This run uses the IHP SG13G2 PDK with a modified .lib file. The gates' delay, capacitance and power values were changed, so the results differ from those of the original IHP SG13G2. The other PDK files (.lef, .gds, wire RC) are unchanged.

<file path="config.mk">
export PLATFORM = ihp-sg13g2
export DESIGN_NAME = uart_tx
export DESIGN_NICKNAME = d
export VERILOG_FILES = /design/src/rtl/uart_pkg.sv /design/src/rtl/uart_baud_tick.sv /design/src/rtl/uart_tx.sv
export SDC_FILE = /design/constraint.sdc
export NUM_CORES = 1
export LEC_CHECK = 0
export ABC_AREA = 1
export BUFFER_PORTS_ARGS = -buffer_cell sg13g2_buf_2
export CORE_ASPECT_RATIO = 1.4
export CORE_UTILIZATION = 44
export DETAILED_ROUTE_END_ITERATION = 12
export GPL_TIMING_DRIVEN = 1
export LIB_FILES = /design/modified/sg13g2_stdcell_typ_1p20V_25C.lib
export PLACE_DENSITY = 0.66
export SYNTH_ARGS = -nofsm -noshare
export SYNTH_HDL_FRONTEND = slang
export SYNTH_SLANG_ARGS = --single-unit
</file>
<file path="constraint.sdc">
create_clock -name clk_i -period 2.6 [get_ports clk_i]
set_input_delay 0.52 -clock clk_i [delete_from_list [all_inputs] [get_ports clk_i]]
set_output_delay 0.52 -clock clk_i [all_outputs]
set_load 0.02 [all_outputs]
</file>
<file path="src/rtl/uart_pkg.sv">
// Shared UART definitions used by the transmitter and the on-chip receiver.
package uart_pkg;

  typedef enum logic [2:0] {
    IDLE   = 3'd0,
    START  = 3'd1,
    DATA   = 3'd2,
    PARITY = 3'd3,
    STOP   = 3'd4
  } uart_state_e;

  localparam int UART_DEFAULT_CLKS_PER_BIT = 10417;
  localparam int UART_DATA_BITS            = 8;

endpackage

</file>
<file path="src/rtl/uart_baud_tick.sv">
// Bit-period timer: down-counter emitting a one-cycle tick every CLKS_PER_BIT clocks.
// A synchronous clear restarts the period so the first tick lands CLKS_PER_BIT cycles later.
module uart_baud_tick #(
  parameter int CLKS_PER_BIT = 16
) (
  input  logic clk_i,
  input  logic rst_ni,
  input  logic clear_i,
  output logic tick_o
);

  localparam int CntW = $clog2(CLKS_PER_BIT);
  localparam logic [CntW-1:0] Reload = CntW'(CLKS_PER_BIT - 1);

  logic [CntW-1:0] cnt_q, cnt_d;

  always_comb begin
    cnt_d = cnt_q - CntW'(1);
    if (clear_i || (cnt_q == '0)) begin
      cnt_d = Reload;
    end
  end

  always_ff @(posedge clk_i or negedge rst_ni) begin
    if (!rst_ni) begin
      cnt_q <= '0;
    end else begin
      cnt_q <= cnt_d;
    end
  end

  assign tick_o = (cnt_q == '0);

endmodule

</file>
<file path="src/rtl/uart_tx.sv">
// UART transmitter, 8N1 LSB first with valid/ready byte input.
// Define UART_TX_PARITY_EN to insert an even-parity bit (8E1).
module uart_tx #(
  parameter int CLKS_PER_BIT = uart_pkg::UART_DEFAULT_CLKS_PER_BIT
) (
  input  logic       clk_i,
  input  logic       rst_ni,
  input  logic [7:0] byte_i,
  input  logic       valid_i,
  output logic       ready_o,
  output logic       uart_rxd_o,
  output logic       busy_o
);
  import uart_pkg::*;

  localparam logic [2:0] LastBit = 3'(UART_DATA_BITS - 1);

  uart_state_e state_q;
  logic [7:0]  shift_q;
  logic [2:0]  bit_idx_q;
  logic        line_q;
  logic        tick;
  logic        accept;
`ifdef UART_TX_PARITY_EN
  logic        parity_q;
`endif

  assign accept = (state_q == IDLE) && valid_i;

  // Cleared on accept so the start bit is phase-aligned to the accept edge.
  uart_baud_tick #(
    .CLKS_PER_BIT(CLKS_PER_BIT)
  ) u_baud_tick (
    .clk_i  (clk_i),
    .rst_ni (rst_ni),
    .clear_i(accept),
    .tick_o (tick)
  );

  always_ff @(posedge clk_i or negedge rst_ni) begin
    if (!rst_ni) begin
      state_q   <= IDLE;
      shift_q   <= '0;
      bit_idx_q <= '0;
      line_q    <= 1'b1;
`ifdef UART_TX_PARITY_EN
      parity_q  <= 1'b0;
`endif
    end else begin
      case (state_q)
        IDLE: begin
          line_q <= 1'b1;
          if (valid_i) begin
            shift_q   <= byte_i;
            bit_idx_q <= '0;
            line_q    <= 1'b0;
            state_q   <= START;
`ifdef UART_TX_PARITY_EN
            parity_q  <= ^byte_i;
`endif
          end
        end
        START: begin
          if (tick) begin
            line_q  <= shift_q[0];
            state_q <= DATA;
          end
        end
        DATA: begin
          if (tick) begin
            shift_q <= {1'b0, shift_q[7:1]};
            if (bit_idx_q == LastBit) begin
              bit_idx_q <= '0;
`ifdef UART_TX_PARITY_EN
              line_q    <= parity_q;
              state_q   <= PARITY;
`else
              line_q    <= 1'b1;
              state_q   <= STOP;
`endif
            end else begin
              bit_idx_q <= bit_idx_q + 3'd1;
              line_q    <= shift_q[1];
            end
          end
        end
`ifdef UART_TX_PARITY_EN
        PARITY: begin
          if (tick) begin
            line_q  <= 1'b1;
            state_q <= STOP;
          end
        end
`endif
        STOP: begin
          if (tick) begin
            line_q  <= 1'b1;
            state_q <= IDLE;
          end
        end
        default: begin
          line_q  <= 1'b1;
          state_q <= IDLE;
        end
      endcase
    end
  end

  assign ready_o    = (state_q == IDLE);
  assign busy_o     = !ready_o;
  assign uart_rxd_o = line_q;

endmodule

</file>
<file path="ihp-sg13g2_excerpts/config.mk">
# Excerpt of ihp-sg13g2/config.mk
# The design's config.mk overrides what is set with ?=.
export DONT_USE_CELLS += \
sg13g2_lgcp_1 \
sg13g2_sighold \
sg13g2_slgcp_1 \
sg13g2_dfrbp_2
export MIN_ROUTING_LAYER    ?= Metal2
export MAX_ROUTING_LAYER    ?= Metal5
</file>
<file path="ihp-sg13g2_excerpts/tech.lef">
# Excerpt of ihp-sg13g2/lef/sg13g2_tech.lef
LAYER Metal1
  TYPE ROUTING ;
  DIRECTION HORIZONTAL ;
  PITCH 0.42 ;
  WIDTH 0.16 ;
END Metal1
LAYER Metal2
  TYPE ROUTING ;
  DIRECTION VERTICAL ;
  PITCH 0.48 ;
  WIDTH 0.20 ;
END Metal2
LAYER Metal3
  TYPE ROUTING ;
  DIRECTION HORIZONTAL ;
  PITCH 0.42 ;
  WIDTH 0.20 ;
END Metal3
LAYER Metal4
  TYPE ROUTING ;
  DIRECTION VERTICAL ;
  PITCH 0.48 ;
  WIDTH 0.20 ;
END Metal4
LAYER Metal5
  TYPE ROUTING ;
  DIRECTION HORIZONTAL ;
  PITCH 0.42 ;
  WIDTH 0.20 ;
END Metal5
# Excerpt of ihp-sg13g2/lef/sg13g2_stdcell.lef
SITE CoreSite
  CLASS CORE ;
  SIZE 0.48 BY 3.78 ;
END CoreSite
</file>
<file path="ihp-sg13g2_excerpts/setRC.tcl">
# Excerpt of ihp-sg13g2/setRC.tcl
# kohm/um and pF/um, for estimates until the routed wires are extracted.
set_layer_rc -layer Metal2 -resistance 2.53519E-03 -capacitance 1.69121E-04
set_layer_rc -layer Metal3 -resistance 1.54329E-03 -capacitance 1.82832E-04
set_layer_rc -layer Metal4 -resistance 6.31424E-04 -capacitance 1.66454E-04
set_layer_rc -layer Metal5 -resistance 6.84051E-04 -capacitance 8.57431E-05
set_wire_rc -signal -resistance 2.07259E-03 -capacitance 1.73072E-04
set_wire_rc -clock -resistance 2.48603E-03 -capacitance 1.44812E-04
</file>
<file path="ihp-sg13g2_excerpts/modified/cells.lib">
/* Modified .lib (not the original IHP SG13G2 values) */
/* Excerpt of the modified library that the flow read. It holds, for a selection of cell families,
   the type with the most total area after synthesis of run 1. Some cells of the worst setup path
   after synthesis of run 1 are included. Delay tables are given for some arcs of that path, cut to
   the rows and columns near its slews and loads. The other tables are samples, cut to their first
   index points. Everything else is left out. */
/* /design/modified/sg13g2_stdcell_typ_1p20V_25C.lib (modified) */
library (sg13g2_stdcell_typ_1p20V_25C) {
  delay_model : table_lookup;
  capacitive_load_unit (1,pf);
  leakage_power_unit : "1pW";
  time_unit : "1ns";
  voltage_unit : "1V";
  input_threshold_pct_fall : 50;
  input_threshold_pct_rise : 50;
  nom_voltage : 1.2;
  output_threshold_pct_fall : 50;
  output_threshold_pct_rise : 50;
  slew_lower_threshold_pct_fall : 20;
  slew_lower_threshold_pct_rise : 20;
  slew_upper_threshold_pct_fall : 80;
  slew_upper_threshold_pct_rise : 80;
  power_lut_template (POWER_7x7ds1) {
    variable_1 : input_transition_time;
    variable_2 : total_output_net_capacitance;
  }
  lu_table_template (TIMING_DELAY_7x7ds1) {
    variable_1 : input_net_transition;
    variable_2 : total_output_net_capacitance;
  }
  power_lut_template (passive_POWER_7x1ds1) {
    variable_1 : input_transition_time;
  }
  cell (sg13g2_a21oi_1) {
    area : 9.072;
    cell_leakage_power : 50.3699;
    pin (Y) {
      direction : "output";
      function : "!((A1*A2)+B1)";
      timing () {
        related_pin : "A1";
        timing_sense : negative_unate;
        timing_type : combinational;
        cell_rise (TIMING_DELAY_7x7ds1) {
          index_1 ("0.0186, 0.0966");
          index_2 ("0.001, 0.0234");
          values ( \
            "0.0426883, 0.16262", \
            "0.0661095, 0.192157" \
          );
        }
      }
    }
    pin (A1) {
      direction : "input";
      capacitance : 0.00319476;
      rise_capacitance : 0.00316508;
      fall_capacitance : 0.00322444;
    }
    pin (A2) {
      direction : "input";
      capacitance : 0.00323246;
      rise_capacitance : 0.00328157;
      fall_capacitance : 0.00318335;
    }
    pin (B1) {
      direction : "input";
      capacitance : 0.00305099;
      rise_capacitance : 0.00312573;
      fall_capacitance : 0.00297626;
    }
  }
  cell (sg13g2_buf_1) {
    area : 7.2576;
    cell_leakage_power : 44.1268;
    pin (X) {
      direction : "output";
      function : "A";
      timing () {
        related_pin : "A";
        timing_sense : positive_unate;
        timing_type : combinational;
        cell_rise (TIMING_DELAY_7x7ds1) {
          index_1 ("0.0186, 0.0966");
          index_2 ("0.001, 0.0234, 0.039");
          values ( \
            "0.0675932, 0.156828, 0.216092", \
            "0.112845, 0.20295, 0.26231" \
          );
        }
      }
    }
    pin (A) {
      direction : "input";
      capacitance : 0.002535;
      rise_capacitance : 0.00256786;
      fall_capacitance : 0.00250214;
    }
  }
  cell (sg13g2_dfrbpq_1) {
    area : 48.9888;
    cell_leakage_power : 275.679;
    pin (Q) {
      direction : "output";
      function : "IQ";
      timing () {
        related_pin : "CLK";
        timing_sense : non_unate;
        timing_type : rising_edge;
        cell_fall (TIMING_DELAY_7x7ds1) {
          index_1 ("0.0186, 0.0966, 0.174");
          index_2 ("0.001, 0.0234");
          values ( \
            "0.137314, 0.186115", \
            "0.170786, 0.219699", \
            "0.193288, 0.242175" \
          );
        }
      }
    }
    pin (CLK) {
      direction : "input";
      capacitance : 0.0034344;
      rise_capacitance : 0.00368199;
      fall_capacitance : 0.00314555;
      internal_power () {
        rise_power (passive_POWER_7x1ds1) {
          index_1 ("0.0186, 0.0966");
          values ( \
            "0.0175644, 0.0169502" \
          );
        }
      }
    }
    pin (D) {
      direction : "input";
      capacitance : 0.00176033;
      rise_capacitance : 0.00174782;
      fall_capacitance : 0.00177285;
    }
    pin (RESET_B) {
      direction : "input";
      capacitance : 0.00630746;
      rise_capacitance : 0.00631977;
      fall_capacitance : 0.00629719;
    }
    ff (IQ,IQN) {
      clear : "RESET_B'";
      clocked_on : "CLK";
      next_state : "D";
    }
  }
  cell (sg13g2_inv_1) {
    area : 5.4432;
    cell_leakage_power : 48.5125;
    pin (Y) {
      direction : "output";
      function : "!(A)";
      timing () {
        related_pin : "A";
        timing_sense : negative_unate;
        timing_type : combinational;
        cell_rise (TIMING_DELAY_7x7ds1) {
          index_1 ("0.0186, 0.0966");
          index_2 ("0.001, 0.0234, 0.039");
          values ( \
            "0.0277623, 0.114611, 0.172985", \
            "0.0537751, 0.171962, 0.232662" \
          );
        }
      }
      internal_power () {
        related_pin : "A";
        rise_power (POWER_7x7ds1) {
          index_1 ("0.0186, 0.0966");
          index_2 ("0.001, 0.0234");
          values ( \
            "0.00200425, 0.00257734", \
            "0.00200365, 0.00225832" \
          );
        }
      }
    }
    pin (A) {
      direction : "input";
      capacitance : 0.00392841;
      rise_capacitance : 0.0039993;
      fall_capacitance : 0.00385752;
    }
  }
  cell (sg13g2_mux2_1) {
    area : 18.144;
    cell_leakage_power : 130.56;
    pin (X) {
      direction : "output";
      function : "(!S*A0)+(S*A1)";
      timing () {
        related_pin : "A0";
        timing_sense : positive_unate;
        timing_type : combinational;
        cell_rise (TIMING_DELAY_7x7ds1) {
          index_1 ("0.0186, 0.0966");
          index_2 ("0.001, 0.0234, 0.039");
          values ( \
            "0.129863, 0.245946, 0.318912", \
            "0.188239, 0.304869, 0.377993" \
          );
        }
      }
    }
    pin (A0) {
      direction : "input";
      capacitance : 0.00378155;
      rise_capacitance : 0.00383929;
      fall_capacitance : 0.00372379;
    }
    pin (A1) {
      direction : "input";
      capacitance : 0.00392307;
      rise_capacitance : 0.00398058;
      fall_capacitance : 0.00386556;
    }
    pin (S) {
      direction : "input";
      capacitance : 0.00686842;
      rise_capacitance : 0.00693136;
      fall_capacitance : 0.00680548;
    }
  }
  cell (sg13g2_nand2_1) {
    area : 7.2576;
    cell_leakage_power : 36.5605;
    pin (Y) {
      direction : "output";
      function : "!(A*B)";
      internal_power () {
        related_pin : "B";
        rise_power (POWER_7x7ds1) {
          index_1 ("0.0186, 0.0966, 0.174");
          index_2 ("0.001, 0.0234");
          values ( \
            "0.00268541, 0.00288852", \
            "0.0024754, 0.00270112", \
            "0.00263556, 0.00261622" \
          );
        }
      }
    }
    pin (A) {
      direction : "input";
      capacitance : 0.0034054;
      rise_capacitance : 0.00345462;
      fall_capacitance : 0.00335618;
    }
    pin (B) {
      direction : "input";
      capacitance : 0.00351418;
      rise_capacitance : 0.00365332;
      fall_capacitance : 0.00337504;
    }
  }
  cell (sg13g2_nand2_2) {
    area : 10.8864;
    pin (Y) {
      direction : "output";
      function : "!(A*B)";
      timing () {
        related_pin : "A";
        timing_sense : negative_unate;
        timing_type : combinational;
        cell_rise (TIMING_DELAY_7x7ds1) {
          index_1 ("0.0966, 0.174, 0.3294");
          index_2 ("0.001, 0.0468, 0.078");
          values ( \
            "0.0378027, 0.125471, 0.169003", \
            "0.0464861, 0.158074, 0.206758", \
            "0.0568962, 0.208889, 0.270215" \
          );
        }
      }
    }
    pin (A) {
      direction : "input";
      capacitance : 0.00659811;
      rise_capacitance : 0.00670738;
      fall_capacitance : 0.00648886;
    }
    pin (B) {
      direction : "input";
      capacitance : 0.00674149;
      rise_capacitance : 0.00702373;
      fall_capacitance : 0.00645926;
    }
  }
  cell (sg13g2_nand4_1) {
    area : 10.8864;
    pin (Y) {
      direction : "output";
      function : "!(A*B*C*D)";
      timing () {
        related_pin : "A";
        timing_sense : negative_unate;
        timing_type : combinational;
        cell_fall (TIMING_DELAY_7x7ds1) {
          index_1 ("0.0186, 0.0966, 0.174");
          index_2 ("0.001, 0.0234, 0.039");
          values ( \
            "0.0554279, 0.229124, 0.347954", \
            "0.0807853, 0.261416, 0.380691", \
            "0.0986519, 0.293663, 0.413689" \
          );
        }
      }
    }
    pin (A) {
      direction : "input";
      capacitance : 0.00338782;
      rise_capacitance : 0.00342491;
      fall_capacitance : 0.0033507;
    }
    pin (B) {
      direction : "input";
      capacitance : 0.0035522;
      rise_capacitance : 0.00366624;
      fall_capacitance : 0.00343815;
    }
    pin (C) {
      direction : "input";
      capacitance : 0.0035743;
      rise_capacitance : 0.00370334;
      fall_capacitance : 0.00344527;
    }
    pin (D) {
      direction : "input";
      capacitance : 0.00353922;
      rise_capacitance : 0.0036831;
      fall_capacitance : 0.00339536;
    }
  }
  cell (sg13g2_nor2_1) {
    area : 7.2576;
    cell_leakage_power : 36.4863;
    pin (Y) {
      direction : "output";
      function : "!(A+B)";
    }
    pin (A) {
      direction : "input";
      capacitance : 0.0040137;
      rise_capacitance : 0.00397608;
      fall_capacitance : 0.00405132;
    }
    pin (B) {
      direction : "input";
      capacitance : 0.00385316;
      rise_capacitance : 0.00395046;
      fall_capacitance : 0.00375585;
    }
  }
  cell (sg13g2_nor2b_2) {
    area : 12.7008;
    pin (Y) {
      direction : "output";
      function : "!(A+!B_N)";
      timing () {
        related_pin : "A";
        timing_sense : negative_unate;
        timing_type : combinational;
        cell_rise (TIMING_DELAY_7x7ds1) {
          index_1 ("0.174, 0.3294");
          index_2 ("0.001, 0.0468, 0.078");
          values ( \
            "0.0604691, 0.231106, 0.320876", \
            "0.0746284, 0.287791, 0.386936" \
          );
        }
      }
    }
    pin (A) {
      direction : "input";
      capacitance : 0.00748658;
      rise_capacitance : 0.00769293;
      fall_capacitance : 0.00728024;
    }
    pin (B_N) {
      direction : "input";
      capacitance : 0.00353822;
      rise_capacitance : 0.00359703;
      fall_capacitance : 0.00347941;
    }
  }
  cell (sg13g2_nor3_2) {
    area : 16.3296;
    pin (Y) {
      direction : "output";
      function : "!(A+B+C)";
      timing () {
        related_pin : "C";
        timing_sense : negative_unate;
        timing_type : combinational;
        cell_rise (TIMING_DELAY_7x7ds1) {
          index_1 ("0.174, 0.3294");
          index_2 ("0.001, 0.0468, 0.078");
          values ( \
            "0.0821153, 0.307179, 0.442314", \
            "0.10132, 0.365352, 0.504587" \
          );
        }
      }
    }
    pin (A) {
      direction : "input";
      capacitance : 0.00760279;
      rise_capacitance : 0.00751596;
      fall_capacitance : 0.00768962;
    }
    pin (B) {
      direction : "input";
      capacitance : 0.00759238;
      rise_capacitance : 0.0075902;
      fall_capacitance : 0.00759454;
    }
    pin (C) {
      direction : "input";
      capacitance : 0.00735484;
      rise_capacitance : 0.00758096;
      fall_capacitance : 0.00712871;
    }
  }
  cell (sg13g2_o21ai_1) {
    area : 9.072;
    cell_leakage_power : 49.3896;
    pin (Y) {
      direction : "output";
      function : "!((A1+A2)*B1)";
      timing () {
        related_pin : "A1";
        timing_sense : negative_unate;
        timing_type : combinational;
        cell_rise (TIMING_DELAY_7x7ds1) {
          index_1 ("0.0186, 0.0966");
          index_2 ("0.001, 0.0234, 0.039");
          values ( \
            "0.104941, 0.351094, 0.519645", \
            "0.149697, 0.40197, 0.570965" \
          );
        }
      }
    }
    pin (A1) {
      direction : "input";
      capacitance : 0.00482132;
      rise_capacitance : 0.00495378;
      fall_capacitance : 0.00468886;
    }
    pin (A2) {
      direction : "input";
      capacitance : 0.00477706;
      rise_capacitance : 0.00504438;
      fall_capacitance : 0.00450973;
    }
    pin (B1) {
      direction : "input";
      capacitance : 0.00458977;
      rise_capacitance : 0.00471846;
      fall_capacitance : 0.00446109;
    }
  }
}
</file>
# results with the modified .lib
The excerpt's cells in the synthesized netlist of run 1
- instances and area (cell ; count ; total area (um^2)):
    dfrbpq_1 ; 29 ; 1420.7
    nand2_1 ; 45 ; 326.6
    inv_1 ; 27 ; 147.0
    mux2_1 ; 6 ; 108.9
    nor2_1 ; 14 ; 101.6
    a21oi_1 ; 11 ; 99.8
    nand4_1 ; 8 ; 87.1
    nand2_2 ; 3 ; 32.7
    nor3_2 ; 2 ; 32.7
    o21ai_1 ; 2 ; 18.1
    buf_1 ; 2 ; 14.5
    nor2b_2 ; 1 ; 12.7
    types not in the excerpt (6) ; 23 ; 212.3
    total ; 173 ; 2614.6

Cell delays on the worst setup path before layout of run 1
Ideal clock, no wire load.
- path type: reg-to-reg
- clock arrival at the launching flip-flop: 0.0000 ns
- arcs (cell ; arc ; edges ; slew at the input (ns) ; load capacitance (pF) ; arc delay (ns) ; arrival at the output (ns)):
    dfrbpq_1 ; CLK to Q ; rise to fall ; 0.0000 ; 0.0151 ; 0.1601 ; 0.1601
    nor2_2 ; A to Y ; fall to rise ; 0.0490 ; 0.0074 ; 0.0671 ; 0.2272
    nand4_1 ; A to Y ; rise to fall ; 0.0506 ; 0.0177 ; 0.1973 ; 0.4245
    nor3_2 ; C to Y ; fall to rise ; 0.2189 ; 0.0143 ; 0.1564 ; 0.5808
    nand4_1 ; A to Y ; rise to fall ; 0.1473 ; 0.0210 ; 0.2621 ; 0.8429
    nor2b_2 ; A to Y ; fall to rise ; 0.2585 ; 0.0074 ; 0.0953 ; 0.9383
    nand4_1 ; A to Y ; rise to fall ; 0.0828 ; 0.0268 ; 0.2816 ; 1.2199
    nand2_2 ; A to Y ; fall to rise ; 0.3098 ; 0.0207 ; 0.1188 ; 1.3386
    nand2_2 ; A to Y ; rise to fall ; 0.0996 ; 0.0101 ; 0.0711 ; 1.4097
    nand2_1 ; A to Y ; fall to rise ; 0.0540 ; 0.0034 ; 0.0391 ; 1.4489
    nand2_1 ; A to Y ; rise to fall ; 0.0306 ; 0.0018 ; 0.0359 ; 1.4848
- arrival time: 1.4848 ns
- required time: 2.4870 ns
- setup slack: 1.0023 ns

# results with the modified .lib
==> results of run 1 <==
## registers in the layout, summed over array words and instances (netlist names)
signal / count
u_baud_tick.cnt_q: 14
state_q: 3
shift_q: 8
bit_idx_q: 3
uart_rxd_o: 1
## kinds of logic after synthesis
| family | Yosys count | share of synthesized area |
|---|---|---|
| DFF | 29 | 0.543 |
| AOI/OAI and AO/OA | 14 | 0.0500 |
| muxes | 6 | 0.0416 |
| buffers and inverters | 31 | 0.0680 |
| and+or+nand+nor | 93 | 0.297 |
## synthesized netlist by cell type
cell / number
nand2_1: 45
dfrbpq_1: 29
inv_1: 27
nand3_1: 17
nor2_1: 14
a21oi_1: 11
nand4_1: 8
mux2_1: 6
nand2_2: 3
buf_1: 2
nor3_1: 2
nor3_2: 2
o21ai_1: 2
a21o_1: 1
buf_2: 1
inv_2: 1
nor2_2: 1
nor2b_2: 1
## area by class of cell
type / instances / area (sq um) / share of cell area
repair buffers: 23 / 191 / 0.0651
multi-input cells: 113 / 1020 / 0.347
clock inverters: 3 / 16.3 / 0.00558
flip-flops and latches: 29 / 1420 / 0.485
clock buffers: 9 / 131 / 0.0446
inverters: 28 / 154 / 0.0527
## worst min-delay path by stage
stage,slack (ns),to,cells after the start,start
finish,0.27,u_baud_tick.cnt_q[0],1,u_baud_tick.cnt_q[0]
global route,0.29,u_baud_tick.cnt_q[0],1,u_baud_tick.cnt_q[0]
CTS,0.27,u_baud_tick.cnt_q[0],1,u_baud_tick.cnt_q[0]
detailed placement,0.26,u_baud_tick.cnt_q[0],1,u_baud_tick.cnt_q[0]
global placement,0.26,u_baud_tick.cnt_q[0],1,u_baud_tick.cnt_q[0]
floorplan,0.24,u_baud_tick.cnt_q[0],1,u_baud_tick.cnt_q[0]
## power by group through the flow
stage | Clock [mW] | Combinational (mW) | Sequential (mW)
5_1_grt | 0.327 | 0.502 | 1.34
4_1_cts | 0.308 | 0.450 | 1.33
3_3_place_gp | 0 | 0.437 | 1.35
2_1_floorplan | 0 | 0.346 | 1.33
3_5_place_dp | 0 | 0.449 | 1.35
6_report | 0.299 | 0.447 | 1.33
## per-layer routing
metal,vias to the layer above,GRT usage,share of wire
Metal5,-,0,0
Metal1,641,-,-
Metal2,517,0.137,0.57
Metal4,0,0,0.021
Metal3,14,0.0788,0.40
==> impl_metrics.ini, run 1 <==
[outcome]
outcome = finished, final reports clean

[logic_synthesis]
ys_top_cells_by_area = dfrbpq_1 (54%), nand2_1 (12%), nand3_1 (5.9%)
synth_area_sq_um = 2610
synthCells = 173
synth_top_area_frac = 0.543
syn_area_per_cell_sq_um = 15.1
yosysTopAreaCell = dfrbpq_1
yosysSeqAreaShare = 0.543
mappedNetlistNets = 184
synth.distinct_cells = 18
ys_ff_latch = 29
synth_warnings = 1

[timing]
final.setup_skew_ns = 0.00577
timing.final.crit_share = 0.798
slew_headroom = 0.812
setup_viol = 0
rsz0062_at_grt = false
finalMaxSlewViolations = 0
period_needed_ns = 2.07
drv_fanout = 0
worst_pin_slew_ns = 0.471
fin_tns_setup_ns = 0
finalHoldViolCount = 0
holdWs_ns = 0.273
max_clock_freq_mhz = 482
setup_slack_ns = 0.526

[worst_setup_path]
path_max_fanout = 8
start_kind = flip-flop
path_depth = 10
crit_buf_inv = 1
regToRegEndpoint = shift_q[6]
rr_startpoint = u_baud_tick.cnt_q[0]
cp_slowest_cell = nand4_1
cp_cell_sequence = nor2_2, nand4_1, nor3_2, nand4_1, nor3_2, nand4_1, nand2_1, buf_1, nand2_1, nand2_1
reg2reg_depth = 10
worstSetupEndpointType = flip-flop
crit_type = reg -> reg
crit_required_ns = 2.82
max_stage_delay_ns = 0.30
r2r_slack_ns = 0.53
startpoint = u_baud_tick.cnt_q[0]
critPathTopFamily = simple AND/OR/NAND/NOR gates
endpoint = shift_q[6]
arrival_ns = 2.29

[final_layout]
n_fill_cell = 319
final_cell_mix = nand2_1 (45), inv_1 (30), dfrbpq_1 (29), nand3_1 (17), nor2_1 (14)
stdcell_count = 205
layout-drive-gt1-share = 0.146
fin_area_sq_um = 2930
synthToLayoutAreaGrowth_pct = 12.0
fin_nets = 215
n_antenna_cell = 0
final_common_cell = nand2_1
final_util = 0.520

[power]
fin_total_pwr_mw = 2.08
p_comb_frac = 0.215
p_clk_frac = 0.144
p_sw_frac = 0.205
p_leak_nw = 112
intPower_mw = 1.65
p_switching_uw = 427
p_per_area_nw_per_um2 = 710
seqPwrFrac = 0.642
vdd_drop_max_mv = 3.50

[detailed_routing]
wl_metal4_um = 84
drcViolationCount = 0
postRouteAntennaNets = 0
finalWirelength_um = 4060
post_drt_wl_per_cell_um = 19.8
vias_per_cell = 5.72
drt_pass1_iterations = 4
first_iter_violations = 56
wl_metal3_um = 1640
wl_metal2_um = 2330
vias = 1172

[run]
cap_violations = 0

[floorplanning]
core_area_sq_um = 5630
dieArea_sq_um = 12600
fp.dieH_um = 126
start_util = 0.464
ios = 14
taps = 0
row_count = 23
dieWidth_um = 100

[global_route]
grtUsageTotal = 0.0525
antenna_found_initial = 0
grt_pass1_vias = 1200
grt_max_degree = 9
grt_overflow = 0
grt_pass1_wl_um = 6980

[cts]
cts_resized = 0
clk_latency_ns = 0.33
cts_tree = done
root_buffer = buf_4
holdBufCountCts = 0
clk_pin_slew_ns = 0.05
cts.sinks = 29
ctsHtreeMaxLevel = 3
numCtsBuffers = 9
postCtsSetupBuffers = 0
cts_max_path_buffers = 2

[placed_design]
gp_congestion = 0.504
port_buffers = 13
post-place-cells = 193
postPlaceCellArea_sq_um = 2780
hpwl_um = 3140
dpl_worst_slack_ns = 0.538

[hold_path]
hold_class = reg -> reg
Note: power is estimated with default switching activity, not from simulation.
==> inputs of run 2 (changes only) <==
==> constraint.sdc (replaced) <==
create_clock -name clk_i -period 2 [get_ports clk_i]
set_input_delay 0.4 -clock clk_i [delete_from_list [all_inputs] [get_ports clk_i]]
set_output_delay 0.4 -clock clk_i [all_outputs]
set_load 0.02 [all_outputs]
# results with the modified .lib
==> run 2 against run 1 <==
Register-to-register slack got worse by 0.23 ns. Critical path depth did not move. Cell count rose by 2.9%. Core utilization rose by 1.3 points. Clock-buffer cell count did not move. Sequential power rose by 31%. Sequential cell count did not move. Total power rose by 31%. Die area did not move. Highest routed layer unchanged. Clock power rose by 30%. Non-clock buffer count rose by 6. Largest cell class unchanged. Wire length rose by 10%.
==> impl_metrics.ini, run 2 (synthesized netlist as in run 1, its figures left out) <==
[hold_path]
hold_class = reg -> reg
hold_end = u_baud_tick.cnt_q[0]
hold_depth = 1
hold_start = u_baud_tick.cnt_q[0]

[power]
p_clk_frac = 0.143
p_per_area_nw_per_um2 = 911
p_switching_uw = 571
fin_total_pwr_mw = 2.73
seqPwrFrac = 0.635
intPower_mw = 2.16
vdd_drop_max_mv = 12.2
p_leak_nw = 107
p_comb_frac = 0.222
p_sw_frac = 0.209

[final_layout]
n_antenna_cell = 0
seq_area_sq_um = 1420
multi_input_comb_area_sq_um = 1020
fin_nets = 221
reg_top3 = u_baud_tick.cnt_q: 14 flops, shift_q: 8 flops
largest_reg_flops = 14
synthToLayoutAreaGrowth_pct = 14.7
final_common_cell = nand2_1
layout-drive-gt1-share = 0.161
final_cell_mix = nand2_1 (45), inv_1 (30), dfrbpq_1 (29), nand3_1 (17), buf_2 (15)
top_register = u_baud_tick.cnt_q
n_fill_cell = 341

[cts]
cts_max_path_buffers = 2
root_buffer = buf_4
clk_latency_ns = 0.32
ctsHtreeMaxLevel = 3
cts.sinks = 29
cts_tree = done
clk_pin_slew_ns = 0.05
postCtsSetupBuffers = 0
cts_resized = 0
numCtsBuffers = 9
holdBufCountCts = 0

[detailed_routing]
vias_per_cell = 5.84
top_layer_used = Metal4
post_drt_wl_per_cell_um = 21.2
postRouteAntennaNets = 0
finalWirelength_um = 4460
wl_metal2_um = 2570
drt_pass1_iterations = 4
vias = 1232
drcViolationCount = 0
wl_metal3_um = 1750
wl_metal4_um = 146
first_iter_violations = 79

[placed_design]
hpwl_um = 3370
port_buffers = 13
gp_congestion = 0.513

[floorplanning]
ios = 14
fp.dieH_um = 126
dieArea_sq_um = 12600
start_util = 0.464
taps = 0
core_area_sq_um = 5630
row_count = 23
dieWidth_um = 100

[worst_setup_path]
r2r_slack_ns = 0.29
crit_type = reg -> reg
regToRegEndpoint = u_baud_tick.cnt_q[2]
worstSetupEndpointType = flip-flop
rr_startpoint = u_baud_tick.cnt_q[0]
reg2reg_depth = 10
arrival_ns = 1.92
crit_required_ns = 2.21
path_max_fanout = 8
start_kind = flip-flop

[timing]
final.setup_skew_ns = 0.00893
slew_headroom = 0.842
finalMaxSlewViolations = 0
fin_tns_setup_ns = 0
drv_fanout = 0
setup_viol = 0
finalHoldViolCount = 0
worst_pin_slew_ns = 0.396
rsz0062_at_grt = false
holdWs_ns = 0.273
max_clock_freq_mhz = 585
timing.final.crit_share = 0.854
period_needed_ns = 1.71

[outcome]
outcome = finished, final reports clean

[run]
cap_violations = 0

[global_route]
grtUsageTotal = 0.0550
antenna_found_initial = 0
grt_pass1_vias = 1213
grt_overflow = 0
grt_pass1_wl_um = 7370
grt_max_degree = 9
run 2: changes by cell type in the layout (fill, tap and decap cells not counted), sizes merged:
cell	before	now
buf	32	38
run 2: power by group through the flow:
stage | logic, mW | registers (mW) | clock network, mW
2_1_floorplan | 0.449 | 1.74 | 0
5_1_grt | 0.669 | 1.75 | 0.428
4_1_cts | 0.613 | 1.74 | 0.404
6_report | 0.607 | 1.74 | 0.390
3_5_place_dp | 0.605 | 1.76 | 0
3_3_place_gp | 0.589 | 1.75 | 0
run 2: worst max-delay path: stages (launching register included):
cell	delay (ns)
dfrbpq_1	0.19
nor2_2	0.08
nand4_1	0.15
nor3_2	0.16
nand4_1	0.19
buf_1	0.20
nor2b_2	0.08
nand4_1	0.24
nand2_2	0.09
buf_4	0.18
a21oi_1	0.04
run 2: layout make-up:
type                    instances  share of cell area
clock inverters                 3             0.00544
clock buffers                   9              0.0436
flip-flops and latches         29               0.474
inverters                      28              0.0514
repair buffers                 29              0.0871
multi-input cells             113               0.339
run 2: how the worst max path moves through the flow:
stage / start / endpoint / slack, ns / depth (start not counted)
6_report: u_baud_tick.cnt_q[0] / u_baud_tick.cnt_q[2] / 0.29 / 10
5_1_grt: u_baud_tick.cnt_q[2] / u_baud_tick.cnt_q[1] / 0.12 / 10
4_1_cts: u_baud_tick.cnt_q[0] / u_baud_tick.cnt_q[2] / 0.27 / 10
3_5_place_dp: u_baud_tick.cnt_q[0] / u_baud_tick.cnt_q[1] / 0.29 / 10
3_3_place_gp: u_baud_tick.cnt_q[0] / shift_q[3] / 0.37 / 10
2_1_floorplan: u_baud_tick.cnt_q[0] / state_q[0] / 0.40 / 10
run 2: per-stage QoR:
stage / utilization / setup WS [ns] / cells / cell area (sq um)
2_1_floorplan: - / 0.402 / 173 / 2610
3_3_place_gp: 0.506 / 0.373 / 199 / 2850
3_5_place_dp: 0.506 / 0.293 / 199 / 2850
4_1_cts: 0.532 / 0.270 / 211 / 3000
5_1_grt: 0.532 / 0.115 / 211 / 3000
6_report: 0.532 / 0.292 / 211 / 3000
run 2: metal layers:
metal,vias to the layer above,track usage
Metal5,-,0
Metal4,0,0.00226
Metal3,28,0.0791
Metal2,551,0.145
Metal1,653,-
==> inputs of run 3 (changes only) <==
--- a/config.mk
+++ b/config.mk
@@ -5,7 +5,7 @@
 export SDC_FILE = /design/constraint.sdc
 export NUM_CORES = 1
 export LEC_CHECK = 0
-export ABC_AREA = 1
+export ABC_AREA = 0
 export BUFFER_PORTS_ARGS = -buffer_cell sg13g2_buf_2
 export CORE_ASPECT_RATIO = 1.4
 export CORE_UTILIZATION = 44
# results with the modified .lib
==> run 3 against run 2 <==
Hold slack improved by 0.013 ns. Clock skew decreased by 0.0031 ns. Non-clock buffer count decreased by 6. Sequential share of layout area increased by 3.2 points. Register-to-register slack improved by 0.13 ns. First-iteration DRC count decreased by 7.6%. Synthesized cell count decreased by 16%. Clock power decreased by 2%. Cell count decreased by 17%. Global-route usage decreased by 0.54 points. Synthesized area decreased by 2.5%. Total power decreased by 23%. Critical endpoint is now busy_o. Largest cell class unchanged.
==> impl_metrics.ini, run 3 <==
[outcome]
outcome = finished, final reports clean

[cts]
cts_tree = done
holdBufCountCts = 0
numCtsBuffers = 9
cts_max_path_buffers = 2
clk_pin_slew_ns = 0.06
clk_latency_ns = 0.31
cts.sinks = 29
ctsHtreeMaxLevel = 3
cts_resized = 0
root_buffer = buf_4
postCtsSetupBuffers = 0

[floorplanning]
row_count = 23
start_util = 0.459
dieWidth_um = 99.3
taps = 0
core_area_sq_um = 5550
ios = 14
fp.dieH_um = 125
dieArea_sq_um = 12400

[timing]
setup_viol = 0
final.setup_skew_ns = 0.00578
slew_headroom = 0.849
rsz0062_at_grt = false
timing.final.crit_share = 0.796
drv_fanout = 0
period_needed_ns = 1.59
worst_pin_slew_ns = 0.380
finalHoldViolCount = 0
fin_tns_setup_ns = 0
finalMaxSlewViolations = 0
max_clock_freq_mhz = 628

[worst_setup_path]
worstSetupEndpointType = primary output
regToRegEndpoint = u_baud_tick.cnt_q[3]
reg2reg_depth = 5
crit_type = reg -> out
crit_required_ns = 1.60
start_kind = flip-flop
arrival_ns = 1.19
path_max_fanout = 7
r2r_slack_ns = 0.42
rr_startpoint = u_baud_tick.cnt_q[5]

[final_layout]
final_cell_mix = dfrbpq_1 (29), nor2_1 (17), inv_1 (16), nand2_1 (13), buf_2 (13)
synthToLayoutAreaGrowth_pct = 10.2
stdcell_count = 175
fin_nets = 185
top_register = u_baud_tick.cnt_q
layout-drive-gt1-share = 0.160
final_common_cell = dfrbpq_1
largest_reg_flops = 14
reg_top3 = u_baud_tick.cnt_q: 14 flops, shift_q: 8 flops
n_antenna_cell = 0

[detailed_routing]
first_iter_violations = 73
vias = 1136
vias_per_cell = 6.49
postRouteAntennaNets = 0
finalWirelength_um = 4090
drt_pass1_iterations = 4
post_drt_wl_per_cell_um = 23.3
drcViolationCount = 0

[logic_synthesis]
ys_ff_latch = 29
synth_top_area_frac = 0.557
mappedNetlistNets = 157
syn_area_per_cell_sq_um = 17.5
synthCells = 146
synth.top_cells.by_count = dfrbpq_1 (29), nor2_1 (17), inv_1 (13), nand2_1 (13), o21ai_1 (11)
yosysTopAreaCell = dfrbpq_1
yosysMostFrequentCell = dfrbpq_1
synth_ff_type = dfrbpq_1
synth_warnings = 1
synth.distinct_cells = 27
yosysSeqAreaShare = 0.557
ys_top_cells_by_area = dfrbpq_1 (56%), nor2_1 (4.8%), a221oi_1 (4.0%)
synth_area_sq_um = 2550

[global_route]
grtUsageTotal = 0.0496
grt_overflow = 0
grt_pass1_wl_um = 6620
grt_max_degree = 9
grt_pass1_vias = 1114
antenna_found_initial = 0

[hold_path]
hold_class = in -> reg
hold_end = shift_q[4]
hold_depth = 3
hold_start = byte_i[4]

[placed_design]
port_buffers = 13
post-place-cells = 163
gp_congestion = 0.449
hpwl_um = 3130

[power]
p_per_area_nw_per_um2 = 754
vdd_drop_max_mv = 4.00
p_leak_nw = 113

[run]
cap_violations = 0
[run 3: cell count changes in the layout (fill, tap and decap cells not counted), moves of 3 or more]
cell / previous run / this run
nor3_1: 2 / 5
a21oi_1: 11 / 8
inv_1: 30 / 16
or2_1: 0 / 3
xor2_1: 0 / 5
nor2_1: 14 / 17
o21ai_1: 2 / 11
nand2_1: 45 / 13
mux2_1: 6 / 2
nand4_1: 8 / 1
nor4_1: 0 / 6
nand3_1: 17 / 7
a221oi_1: 0 / 7
nand2b_1: 0 / 3
[run 3: power by group]
part,internal (mW),switching (mW)
combinational,0.118,0.0804
sequential,1.46,0.0749
clock,0.228,0.152
[run 3: final cells by class]
type | instances | area, sq um
fill | 327 | 2740
timing repair buffer | 23 | 191
multi-input combinational | 98 | 980
inverter | 13 | 70.8
clock inverter | 3 | 16.3
clock buffer | 9 | 131
sequential | 29 | 1420
[run 3: cells by family (layout without fill, tap and decap cells)]
kind of cell           count (synthesis)  count (layout)  share of synthesized area
AO/OA/AOI/OAI                         28              28                      0.118
XOR/XNOR                               6               6                     0.0342
buffers and inverters                 19              48                     0.0584
flip-flops                            29              29                      0.557
multiplexers                           2               2                     0.0142
AND/OR/NAND/NOR                       62              62                      0.218
[run 3: worst max-delay path by stage]
stage                     cells past startpoint                   end  slack, ns            startpoint
after floorplan                               7          bit_idx_q[1]       0.68            state_q[0]
after global placement                        6            shift_q[7]       0.59            state_q[0]
after detailed placement                      5  u_baud_tick.cnt_q[3]       0.46  u_baud_tick.cnt_q[5]
after CTS                                     4                busy_o       0.39            state_q[2]
after global routing                          4                busy_o       0.29            state_q[2]
final                                         4                busy_o       0.41            state_q[2]
[run 3: per-layer routing]
metal,wire length (um),track usage
Metal2,2340,0.133
Metal3,1640,0.0715
Metal4,104,0
Metal5,0,0
[run 3: critical path: stages (launching register included)]
cell      delay [ns]
dfrbpq_1        0.24
nor3_2          0.15
buf_1           0.25
inv_1           0.09
buf_2           0.15
[run 3: through the flow]
stage          hold slack, ns  utilization  instance area [sq um]  total power [mW]  setup slack [ns]
2_1_floorplan           0.270            -                   2550              1.69             0.679
3_3_place_gp            0.288        0.480                   2660              1.75             0.586
3_5_place_dp            0.294        0.480                   2660              1.75             0.465
4_1_cts                 0.269        0.506                   2810              2.12             0.391
5_1_grt                 0.247        0.506                   2810              2.18             0.292
6_report                0.286        0.506                   2810              2.12             0.409
